File: src/rtl/hazard_pkg.sv
// Shared definitions for the pipeline hazard scoreboard.
//   - Latency-class encodings carried by the ID-stage instruction.
//   - lat_cycles(): maps a latency class to the number of cycles a
//     dependent instruction must wait before its operand is forwardable.
package hazard_pkg;

  localparam logic [1:0] LAT_ALU    = 2'd0;
  localparam logic [1:0] LAT_LOAD   = 2'd1;
  localparam logic [1:0] LAT_MULDIV = 2'd2;
  localparam logic [1:0] LAT_RSVD   = 2'd3;

  // The reserved class behaves exactly like ALU: result ready for the
  // next instruction with no wait.
  function automatic int unsigned lat_cycles(input logic [1:0]  cls,
                                             input int unsigned load_lat,
                                             input int unsigned md_lat);
    int unsigned l;
    case (cls)
      LAT_LOAD:   l = load_lat;
      LAT_MULDIV: l = md_lat;
      default:    l = 0;
    endcase
    return l;
  endfunction

endpackage

File: src/rtl/hazard_sb_counter.sv
// Single scoreboard down-counter.
//   clk, rst : clock, asynchronous active-high reset (clears to 0)
//   load     : load load_val this cycle (wins over the decrement)
//   load_val : value to load
//   cnt      : current count
//   nz       : cnt != 0
// The counter decrements by one each cycle while nonzero and stops at 0,
// so it can never wrap.
module hazard_sb_counter #(
  parameter int W = 2
) (
  input  logic         clk,
  input  logic         rst,
  input  logic         load,
  input  logic [W-1:0] load_val,
  output logic [W-1:0] cnt,
  output logic         nz
);

  assign nz = |cnt;

  always_ff @(posedge clk or posedge rst) begin
    if (rst) begin
      cnt <= '0;
    end else if (load) begin
      cnt <= load_val;
    end else if (nz) begin
      cnt <= cnt - W'(1);
    end
  end

endmodule

File: src/rtl/hazard_scoreboard.sv
// Per-register countdown hazard unit for the in-order pipeline, sitting
// beside ID. Each architectural register (x1..NUM_REGS-1) has a counter of
// cycles until its pending result is forwardable; a separate counter
// tracks the busy, non-pipelined mul/div unit.
//
// Ports:
//   clk, rst                      clock, asynchronous active-high reset
//   id_valid                      valid instruction in ID
//   id_rs1/id_rs2, *_used         source registers and whether they are read
//   id_rd, id_reg_write           destination register and write enable
//   id_lat_class                  0=ALU 1=LOAD 2=MULDIV 3=reserved (as ALU)
//   branch_taken                  taken branch/jump resolved in EX
//   stall                         hold PC and IF/ID
//   flush_if_id                   squash IF/ID
//   flush_id_ex                   insert bubble into ID/EX
//   issue                         ID instruction advances to EX
//   stall_count                   saturating count of stall cycles
//
// All control outputs are combinational from the inputs and the current
// scoreboard; state updates on the rising clock edge.
module hazard_scoreboard
  import hazard_pkg::*;
#(
  parameter int NUM_REGS = 32,
  parameter int LOAD_LAT = 1,
  parameter int MD_LAT   = 3,
  parameter int CNT_W    = 16
) (
  input  logic             clk,
  input  logic             rst,
  input  logic             id_valid,
  input  logic [4:0]       id_rs1,
  input  logic [4:0]       id_rs2,
  input  logic             id_rs1_used,
  input  logic             id_rs2_used,
  input  logic [4:0]       id_rd,
  input  logic             id_reg_write,
  input  logic [1:0]       id_lat_class,
  input  logic             branch_taken,
  output logic             stall,
  output logic             flush_if_id,
  output logic             flush_id_ex,
  output logic             issue,
  output logic [CNT_W-1:0] stall_count
);

  localparam int MAX_LAT = (LOAD_LAT > MD_LAT) ? LOAD_LAT : MD_LAT;
  localparam int CW_RAW  = $clog2(MAX_LAT + 1);
  localparam int CW      = (CW_RAW < 1) ? 1 : CW_RAW;

  logic [CW-1:0]       cnt [NUM_REGS];
  logic [NUM_REGS-1:0] nz;
  logic [CW-1:0]       md_cnt;
  logic                md_nz;
  logic [CW-1:0]       lat_id;
  logic                raw, waw, struct_hz, hz;
  logic                rd_load, md_load;

  assign lat_id = CW'(lat_cycles(id_lat_class, LOAD_LAT, MD_LAT));

  // x0 is hardwired to zero: never tracked, never a hazard.
  assign cnt[0] = '0;
  assign nz[0]  = 1'b0;

  assign rd_load = issue & id_reg_write & (id_rd != 5'd0);
  assign md_load = issue & (id_lat_class == LAT_MULDIV);

  for (genvar r = 1; r < NUM_REGS; r++) begin : g_reg
    hazard_sb_counter #(.W(CW)) u_cnt (
      .clk      (clk),
      .rst      (rst),
      .load     (rd_load && (id_rd == 5'(r))),
      .load_val (lat_id),
      .cnt      (cnt[r]),
      .nz       (nz[r])
    );
  end

  hazard_sb_counter #(.W(CW)) u_md_cnt (
    .clk      (clk),
    .rst      (rst),
    .load     (md_load),
    .load_val (CW'(MD_LAT)),
    .cnt      (md_cnt),
    .nz       (md_nz)
  );

  assign raw = (id_rs1_used & (id_rs1 != 5'd0) & nz[id_rs1])
             | (id_rs2_used & (id_rs2 != 5'd0) & nz[id_rs2]);

  // A younger write with a shorter latency must not retire before an
  // older pending write to the same register.
  assign waw = id_reg_write & (id_rd != 5'd0) & (cnt[id_rd] > lat_id);

  // The mul/div unit is not pipelined; a new MULDIV waits for md_cnt==0.
  assign struct_hz = (id_lat_class == LAT_MULDIV) & md_nz;

  assign hz = id_valid & (raw | waw | struct_hz);

  // A taken branch is older than ID, so it squashes ID and IF without
  // touching any scoreboard entry.
  always_comb begin
    stall       = 1'b0;
    flush_if_id = 1'b0;
    flush_id_ex = 1'b0;
    issue       = 1'b0;
    if (branch_taken) begin
      flush_if_id = 1'b1;
      flush_id_ex = 1'b1;
    end else begin
      stall       = hz;
      flush_id_ex = hz;
      issue       = id_valid & ~hz;
    end
  end

  always_ff @(posedge clk or posedge rst) begin
    if (rst) begin
      stall_count <= '0;
    end else if (stall && (stall_count != {CNT_W{1'b1}})) begin
      stall_count <= stall_count + CNT_W'(1);
    end
  end

endmodule

File: config.mk
export PLATFORM = asap7
export DESIGN_NAME = hazard_scoreboard
export DESIGN_NICKNAME = d
export VERILOG_FILES = /design/src/rtl/hazard_pkg.sv /design/src/rtl/hazard_sb_counter.sv /design/src/rtl/hazard_scoreboard.sv
export SDC_FILE = /design/constraint.sdc
export NUM_CORES = 1
export LEC_CHECK = 0
export BUFFER_PORTS_ARGS = -buffer_cell BUFx2_ASAP7_75t_R
export CAP_MARGIN = 20
export CORE_MARGIN = 2
export CORE_UTILIZATION = 50
export CORNER = WC
export CTS_CLUSTER_SIZE = 10
export DETAILED_ROUTE_END_ITERATION = 8
export HOLD_SLACK_MARGIN = 3.0
export PLACE_DENSITY = 0.7
export SYNTH_ARGS = -nofsm -noshare
export SYNTH_HDL_FRONTEND = slang
export SYNTH_HIERARCHICAL = 1
export SYNTH_MINIMUM_KEEP_SIZE = 0
export SYNTH_SLANG_ARGS = --single-unit
File: constraint.sdc
# times in ps, capacitances in fF
create_clock -name clk -period 1140 [get_ports clk]
set_input_delay 171 -clock clk [delete_from_list [all_inputs] [get_ports clk]]
set_output_delay 171 -clock clk [all_outputs]
set_load 0.5 [all_outputs]
==> results of run 1 <==
[area by class of cell]
class / count / area (µm²)
fillers: 1036 / 82.2
multi-input cells: 445 / 52.7
flip-flops and latches: 80 / 30.3
inverters: 202 / 9.40
repair buffers: 48 / 3.59
tie cells: 82 / 3.59
well taps: 100 / 2.92
clock buffers: 11 / 1.20
clock inverters: 5 / 0.671
[where the power goes]
| part | leakage [nW] | internal, mW | switching (mW) | total (mW) |
|---|---|---|---|---|
| Clock | 27.6 | 0.0167 | 0.0241 | 0.0408 |
| Combinational | 969 | 0.0188 | 0.0218 | 0.0416 |
| Sequential | 157 | 0.0492 | 0.00589 | 0.0553 |
| Total | 1150 | 0.0847 | 0.0519 | 0.138 |
[worst paths after layout]
| check | start | end | slack, ps | cells past startpoint |
|---|---|---|---|---|
| min | stall_count[0] | stall_count[0] | 90 | 1 |
| max in group asynchronous | rst | stall_count[1] | 817 | 3 |
| min in group asynchronous | rst | g_reg[6].u_cnt/cnt[1] | 114 | 2 |
| max | id_rd[0] | stall | 206 | 12 |
| max reg2reg | g_reg[8].u_cnt/cnt[0] | g_reg[15].u_cnt/cnt[0] | 381 | 12 |
| min reg2reg | stall_count[0] | stall_count[0] | 90 | 1 |
[stage by stage]
step           hold slack [ps]  util [%]
2_1_floorplan             84.6         -
3_3_place_gp              90.4      54.9
3_5_place_dp              90.9      54.9
4_1_cts                   90.5      55.9
5_1_grt                   94.7      55.9
6_report                  89.7      55.9
[layer usage]
metal	up-vias	GRT usage, %	wire length (µm)
M7	-	0	0
M6	0	0	0
M5	0	1.80	45
M4	32	2.14	230
M3	372	14.5	945
M2	3710	17.7	740
M1	2589	-	-
[registers in the layout, indices dropped and copies added, names as in the netlist]
register	count
u_md_cnt/cnt	2
stall_count	16
g.u_cnt/cnt	62
==> metrics, run 1 <==
final setup fails 0; CTS tree built; Site Rows 50; post-route DRC violation count 0; ant diodes 0; total power draw 0.138 mW; Synth Warn # 64; Crit path largest cell delay 87 ps; dpl cell area 103 µm²; DRT Pass-1 Iters 4; Final min period 934 ps; chip width 17.9 µm; Die Ht 17.9 µm; Clock Skew 7.36 ps; critical path peak fanout 48; postcts setup bufs 0; WS Path Type input port to output pin; number of routed nets with antenna violations 0; GRT Total Usage 7.44%; CTS Sinks 80; final worst setup slack 206 ps; I/O pin count 44; Cell Area, Synth 96.9 µm²; Max-Cap Viols 0; DRT Wirelength 1960 µm; WL/cell 2.02 µm; global-route wire length before repair 3090 µm; H-tree Lvls 3; CP Capture Type output pin; CTS Buffer Depth 2; worst path arrival time 763 ps; CP cell instances BUFx3 > BUFx6f > NAND2x1 > OA211x2 > OA33x2 > AND4x1 > OR3x1 > AO21x1 > NAND2x1 > NAND2x1 > INVx1 > BUFx2; Hold Crit Class register to register; CTS Buf Count 9; Core Area 187 µm²; clock-pin slew on the worst setup and hold paths 41 ps; crit path buf inv count 4; final cell count without fillers 973; hold buffers post-CTS 0; Inst Count DP 957; worst-margin pin slew 217 ps; Synth Instances 787; fin area 104 µm²; Port Buffers 43; drt initial violations 152; GP Congestion 0.594; worst rel slew slack 32.2%; max-slew violations 0; part of the cycle the worst path needs 81.9%; total gr overflow 0; CP Data Required Time 969 ps; Most common cell on crit path NAND2x1; vias in the first global route 6,041; Pleak 1150 nW; worst skew pair latency 96 ps; most frequent cells in the layout INVx1, NAND2x1, TIEHIx1; commonest non-fill, non-tap cell in the layout INVx1; setup TNS 0 ps; syn avg cell area 0.123 µm²; Root Driver BUFx4; RSZ-0062 raised after global routing no; Hold Vio Cnt, Final 0; slowest stage cell, crit path BUFx3; dpl hpwl 1550 µm; cell family with most CP delay buffers and inverters; die footprint 321 µm²; vias 6,703; fin nets 892; Via-to-Cell Ratio 6.89; Setup WS pre-CTS 214 ps; post-CTS resize count 0; Initial Utilization 51.9%; Area Overhead vs Synth 7.75%; VDD IR max 582 µV; maximum clock frequency 1070 MHz; share of cells above drive strength 1 33.3%; PwrDens 1320 nW/µm²; largest net degree at the start of global routing 49; status complete, no violations; startpoint types input port
No activity file was read; power rests on OpenSTA's default activity.
==> run 2, diff against run 1 <==
==> constraint.sdc (replaced) <==
# times in ps, capacitances in fF
create_clock -name clk -period 960 [get_ports clk]
set_input_delay 144 -clock clk [delete_from_list [all_inputs] [get_ports clk]]
set_output_delay 144 -clock clk [all_outputs]
set_load 0.5 [all_outputs]
==> metrics, run 2 (same netlist as run 1, synthesis figures left out) <==
GRT Total Usage 7.54%; Clock Skew 7.39 ps; Reg2Reg Setup Slack 211 ps; Core Area 187 µm²; Hold Vio Cnt, Final 0; CTS tree built; startpoint types input port; status complete, no violations; Crit path largest cell delay 81 ps; vias in the first global route 6,102; dpl hpwl 1520 µm; total gr overflow 0; drt initial violations 186; sw frac 39.1%; clock-pin slew on the worst setup and hold paths 44 ps; share of cells above drive strength 1 33.6%; maximum clock frequency 1200 MHz; CP Capture Type output pin; DRT Pass-1 Iters 4; postcts setup bufs 0; CP Data Required Time 816 ps; Initial Utilization 51.9%; Hold Crit Class register to register; Pleak 1150 nW; Root Driver BUFx4; hold depth 1; GP Congestion 0.593; Max-Cap Viols 0; Core Util, Final 56.0%; Int Power 0.0975 mW; CTS Sinks 80; max-slew violations 0; switching power 0.0635 mW; setup TNS 0 ps; Inst Count DP 960; PwrDens 1550 nW/µm²; RSZ-0062 raised after global routing no; slowest stage cell, crit path OA211x2; final worst setup slack 124 ps; largest net degree at the start of global routing 34; Final min period 836 ps; max FFs per register 62; die footprint 321 µm²; worst path arrival time 692 ps; CTS Buf Count 9; CP cell instances BUFx2 > INVx2 > OA211x2 > OR3x1 > OA211x2 > AO221x1 > AO21x1 > NAND2x1 > NAND2x1 > INVx1 > BUFx2; Most flops, register g.u_cnt/cnt; WL/cell 2.01 µm; Via-to-Cell Ratio 6.86; chip width 17.9 µm; worst-margin pin slew 225 ps; commonest non-fill, non-tap cell in the layout INVx1; final setup fails 0; DRT Wirelength 1970 µm; critical path peak fanout 20; Hold EP stall_count[5]; clock share of power 28.8%; hold buffers post-CTS 0; Reg2Reg Depth 12; Worst R2R Start g_reg[8].u_cnt/cnt[0]; combinational group share of total power 30.7%; CTS Buffer Depth 2; Die Ht 17.9 µm; I/O pin count 44; most frequent cells in the layout INVx1, NAND2x1, TIEHIx1; worst skew pair latency 97 ps; final cell count without fillers 976; number of routed nets with antenna violations 0; hold path start stall_count[5]; global-route wire length before repair 3130 µm; Setup WS pre-CTS 101 ps; WS Path Type input port to output pin; Port Buffers 43; Area Overhead vs Synth 7.86%; cell family with most CP delay compound AO/OA/AOI/OAI gates; post-CTS resize count 0; Site Rows 50; crit path buf inv count 4; hold slack 89.9 ps; post-route DRC violation count 0; vias 6,691; Largest regs g.u_cnt/cnt x62, stall_count x16, u_md_cnt/cnt x2; VDD IR max 712 µV; Seq pwr share 40.4%; worst rel slew slack 29.8%; ant diodes 0; part of the cycle the worst path needs 87.1%; RR Endpoint g_reg[15].u_cnt/cnt[0]; H-tree Lvls 3; fin nets 895
==> run 2: cell count changes in the layout (fill, tap and decap cells not counted), sizes merged <==
cell and change:
BUF +1, INV +2
==> run 2: worst reg2reg max path, delay by kind of cell, from the launching register on <==
family / cells / stage delay (ps)
and+or+nand+nor: 8 / 435
AOI/OAI and AO/OA: 4 / 170
DFF: 1 / 119
==> run 2: how the worst max path moves through the flow <==
stage	endpoint	from	depth (start not counted)	slack, ps
after global routing	stall	id_rd[1]	11	109
final	stall	id_rd[1]	11	124
after floorplan	g_reg[7].u_cnt/cnt[0]	id_rs2[0]	14	230
after detailed placement	g_reg[15].u_cnt/cnt[0]	id_rs1[0]	12	101
after global placement	g_reg[15].u_cnt/cnt[0]	id_rs1[0]	12	110
after CTS	stall	id_rd[1]	11	134
==> run 2: layer usage <==
layer  global-route usage, %  wire [µm]
M7                         0          0
M6                         0          0
M5                      1.55         34
M4                      2.02        197
M3                      14.7        946
M2                      18.4        787
==> run 2: cell type report <==
type / count / area, µm²
clock inverter: 7 / 0.875
timing repair buffer: 51 / 3.76
tap: 100 / 2.92
sequential: 80 / 30.3
tie: 82 / 3.59
multi-input combinational: 445 / 52.7
inverter: 202 / 9.40
clock buffer: 9 / 0.919
fill: 1035 / 82.1
==> run 2: power groups by stage <==
stage	clock [mW]	sequential, mW	combinational, mW
after detailed placement	0	0.0673	0.0500
after floorplan	0	0.0664	0.0369
after global placement	0	0.0672	0.0497
final	0.0468	0.0655	0.0499
after CTS	0.0471	0.0656	0.0502
after global routing	0.0501	0.0661	0.0531
==> run 2: stage by stage <==
step	power [mW]	cell area [µm²]
5_1_grt	0.169	104
3_3_place_gp	0.117	103
6_report	0.162	104
4_1_cts	0.163	104
3_5_place_dp	0.117	103
2_1_floorplan	0.103	99.0
==> run 3, diff against run 2 <==
--- a/config.mk
+++ b/config.mk
@@ -7,13 +7,15 @@
 export LEC_CHECK = 0
 export BUFFER_PORTS_ARGS = -buffer_cell BUFx2_ASAP7_75t_R
 export CAP_MARGIN = 20
+export CELL_PAD_IN_SITES_DETAIL_PLACEMENT = 1
+export CELL_PAD_IN_SITES_GLOBAL_PLACEMENT = 2
 export CORE_MARGIN = 2
-export CORE_UTILIZATION = 50
+export CORE_UTILIZATION = 41
 export CORNER = WC
 export CTS_CLUSTER_SIZE = 10
 export DETAILED_ROUTE_END_ITERATION = 8
 export HOLD_SLACK_MARGIN = 3.0
-export PLACE_DENSITY = 0.7
+export PLACE_DENSITY_LB_ADDON = 0.12
 export SYNTH_ARGS = -nofsm -noshare
 export SYNTH_HDL_FRONTEND = slang
 export SYNTH_HIERARCHICAL = 1
==> metrics, run 3 (same netlist as run 1, synthesis figures left out) <==
status complete, no violations; critical path peak fanout 27; DRT Pass-1 Iters 3; number of routed nets with antenna violations 0; Pleak 1160 nW; CTS tree built; postcts setup bufs 0; global-route wire length before repair 3580 µm; Routed M4 length 139 µm; hold buffers post-CTS 0; RSZ-0062 raised after global routing no; CP Capture Type output pin; Area Overhead vs Synth 8.52%; commonest non-fill, non-tap cell in the layout INVx1; dpl hpwl 1840 µm; Reg2Reg Setup Slack 206 ps; max-slew violations 0; I/O pin count 44; sw frac 40.0%; post-CTS resize count 0; H-tree Lvls 3; CTS Sinks 80; Setup crit end stall; Core Area 231 µm²; part of the cycle the worst path needs 90.3%; drt initial violations 137; worst path arrival time 723 ps; Site Rows 56; post-route DRC violation count 0; RR Endpoint g_reg[15].u_cnt/cnt[0]; worst rel slew slack 29.1%; maximum clock frequency 1150 MHz; Largest regs g.u_cnt/cnt x62, stall_count x16, u_md_cnt/cnt x2; Most flops, register g.u_cnt/cnt; Reg2Reg Depth 12; Port Buffers 43; CTS Buf Count 9; Int Power 0.0977 mW; M2 WL 967 µm; chip width 19.4 µm; worst skew pair latency 100 ps; CTS Buffer Depth 2; largest net degree at the start of global routing 35; vias in the first global route 6,418; Hold Crit Class register to register; GP Congestion 0.566; Max-Cap Viols 0; vias 6,739; WS Path Type input port to output pin; setup TNS 0 ps; final setup fails 0; WL/cell 2.37 µm; GRT Total Usage 7.66%; clock share of power 29.3%; VDD IR max 910 µV; Seq pwr share 39.9%; worst-margin pin slew 227 ps; Hold Vio Cnt, Final 0; fin nets 895; Via-to-Cell Ratio 6.82; DRT Wirelength 2350 µm; switching power 0.0658 mW; Core Util, Final 45.5%; share of cells above drive strength 1 33.6%; Worst R2R Start g_reg[8].u_cnt/cnt[0]; CP Data Required Time 816 ps; startpoint types input port; most frequent cells in the layout INVx1, NAND2x1, TIEHIx1; total gr overflow 0; ant diodes 0; Initial Utilization 41.9%; Root Driver BUFx4; Critical Path Start id_rd[1]; die footprint 375 µm²; Final min period 867 ps; M3 Wirelength 1190 µm; Clock Skew 10.1 ps; clock-pin slew on the worst setup and hold paths 46 ps; PwrDens 1570 nW/µm²; max FFs per register 62; combinational group share of total power 30.8%; Die Ht 19.4 µm
run 3: power groups by stage:
stage | Sequential (mW) | Combinational (mW) | Clock [mW]
finish | 0.0657 | 0.0507 | 0.0482
global route | 0.0663 | 0.0542 | 0.0511
CTS | 0.0658 | 0.0514 | 0.0487
detailed placement | 0.0675 | 0.0512 | 0
global placement | 0.0671 | 0.0505 | 0
floorplan | 0.0664 | 0.0369 | 0
run 3: worst min-delay path by stage:
| stage | from | to | slack, ps | cells past startpoint |
|---|---|---|---|---|
| 3_5_place_dp | stall_count[0] | stall_count[0] | 91 | 1 |
| 3_3_place_gp | stall_count[6] | stall_count[6] | 90 | 1 |
| 4_1_cts | stall_count[6] | stall_count[6] | 92 | 1 |
| 2_1_floorplan | stall_count[0] | stall_count[0] | 85 | 1 |
| 5_1_grt | rst | g_reg[21].u_cnt/cnt[0] | 92 | 2 |
| 6_report | stall_count[6] | stall_count[6] | 92 | 1 |
run 3: through the flow:
| stage | hold WS [ps] | instance area, µm² | cells | setup WS [ps] | power (mW) |
|---|---|---|---|---|---|
| final | 91.6 | 105 | 988 | 93.1 | 0.165 |
| after global placement | 89.6 | 103 | 972 | 85.7 | 0.118 |
| after global routing | 92.2 | 105 | 988 | 66.1 | 0.172 |
| after floorplan | 84.6 | 99.0 | 836 | 230 | 0.103 |
| after CTS | 92.2 | 105 | 988 | 92.6 | 0.166 |
| after detailed placement | 90.6 | 103 | 972 | 78.4 | 0.119 |
run 3: final cells by class:
type	count	area, µm²
sequential	80	30.3
fill	1576	126
timing repair buffer	51	3.85
multi-input combinational	445	52.7
tap	112	3.27
clock buffer	9	0.919
inverter	202	9.40
tie	82	3.59
clock inverter	7	1.08
run 3: critical path, stage by stage:
cell and delay (ps):
BUFx2 77, INVx2 75, OA211x2 84, OR3x1 44, OA211x2 53, AO221x1 47, AO21x1 41, NAND2x1 61
NAND2x1 36, INVx1 26, BUFx2 31
run 3: routing by layer:
metal / global-route usage [%] / up-vias / part of all wire (%)
M5: 1.68 / 0 / 2.0
M7: 0 / - / 0
M6: 0 / 0 / 0
M2: 17.6 / 3895 / 41
M4: 1.56 / 32 / 5.9
M1: - / 2594 / -
M3: 16.2 / 218 / 51
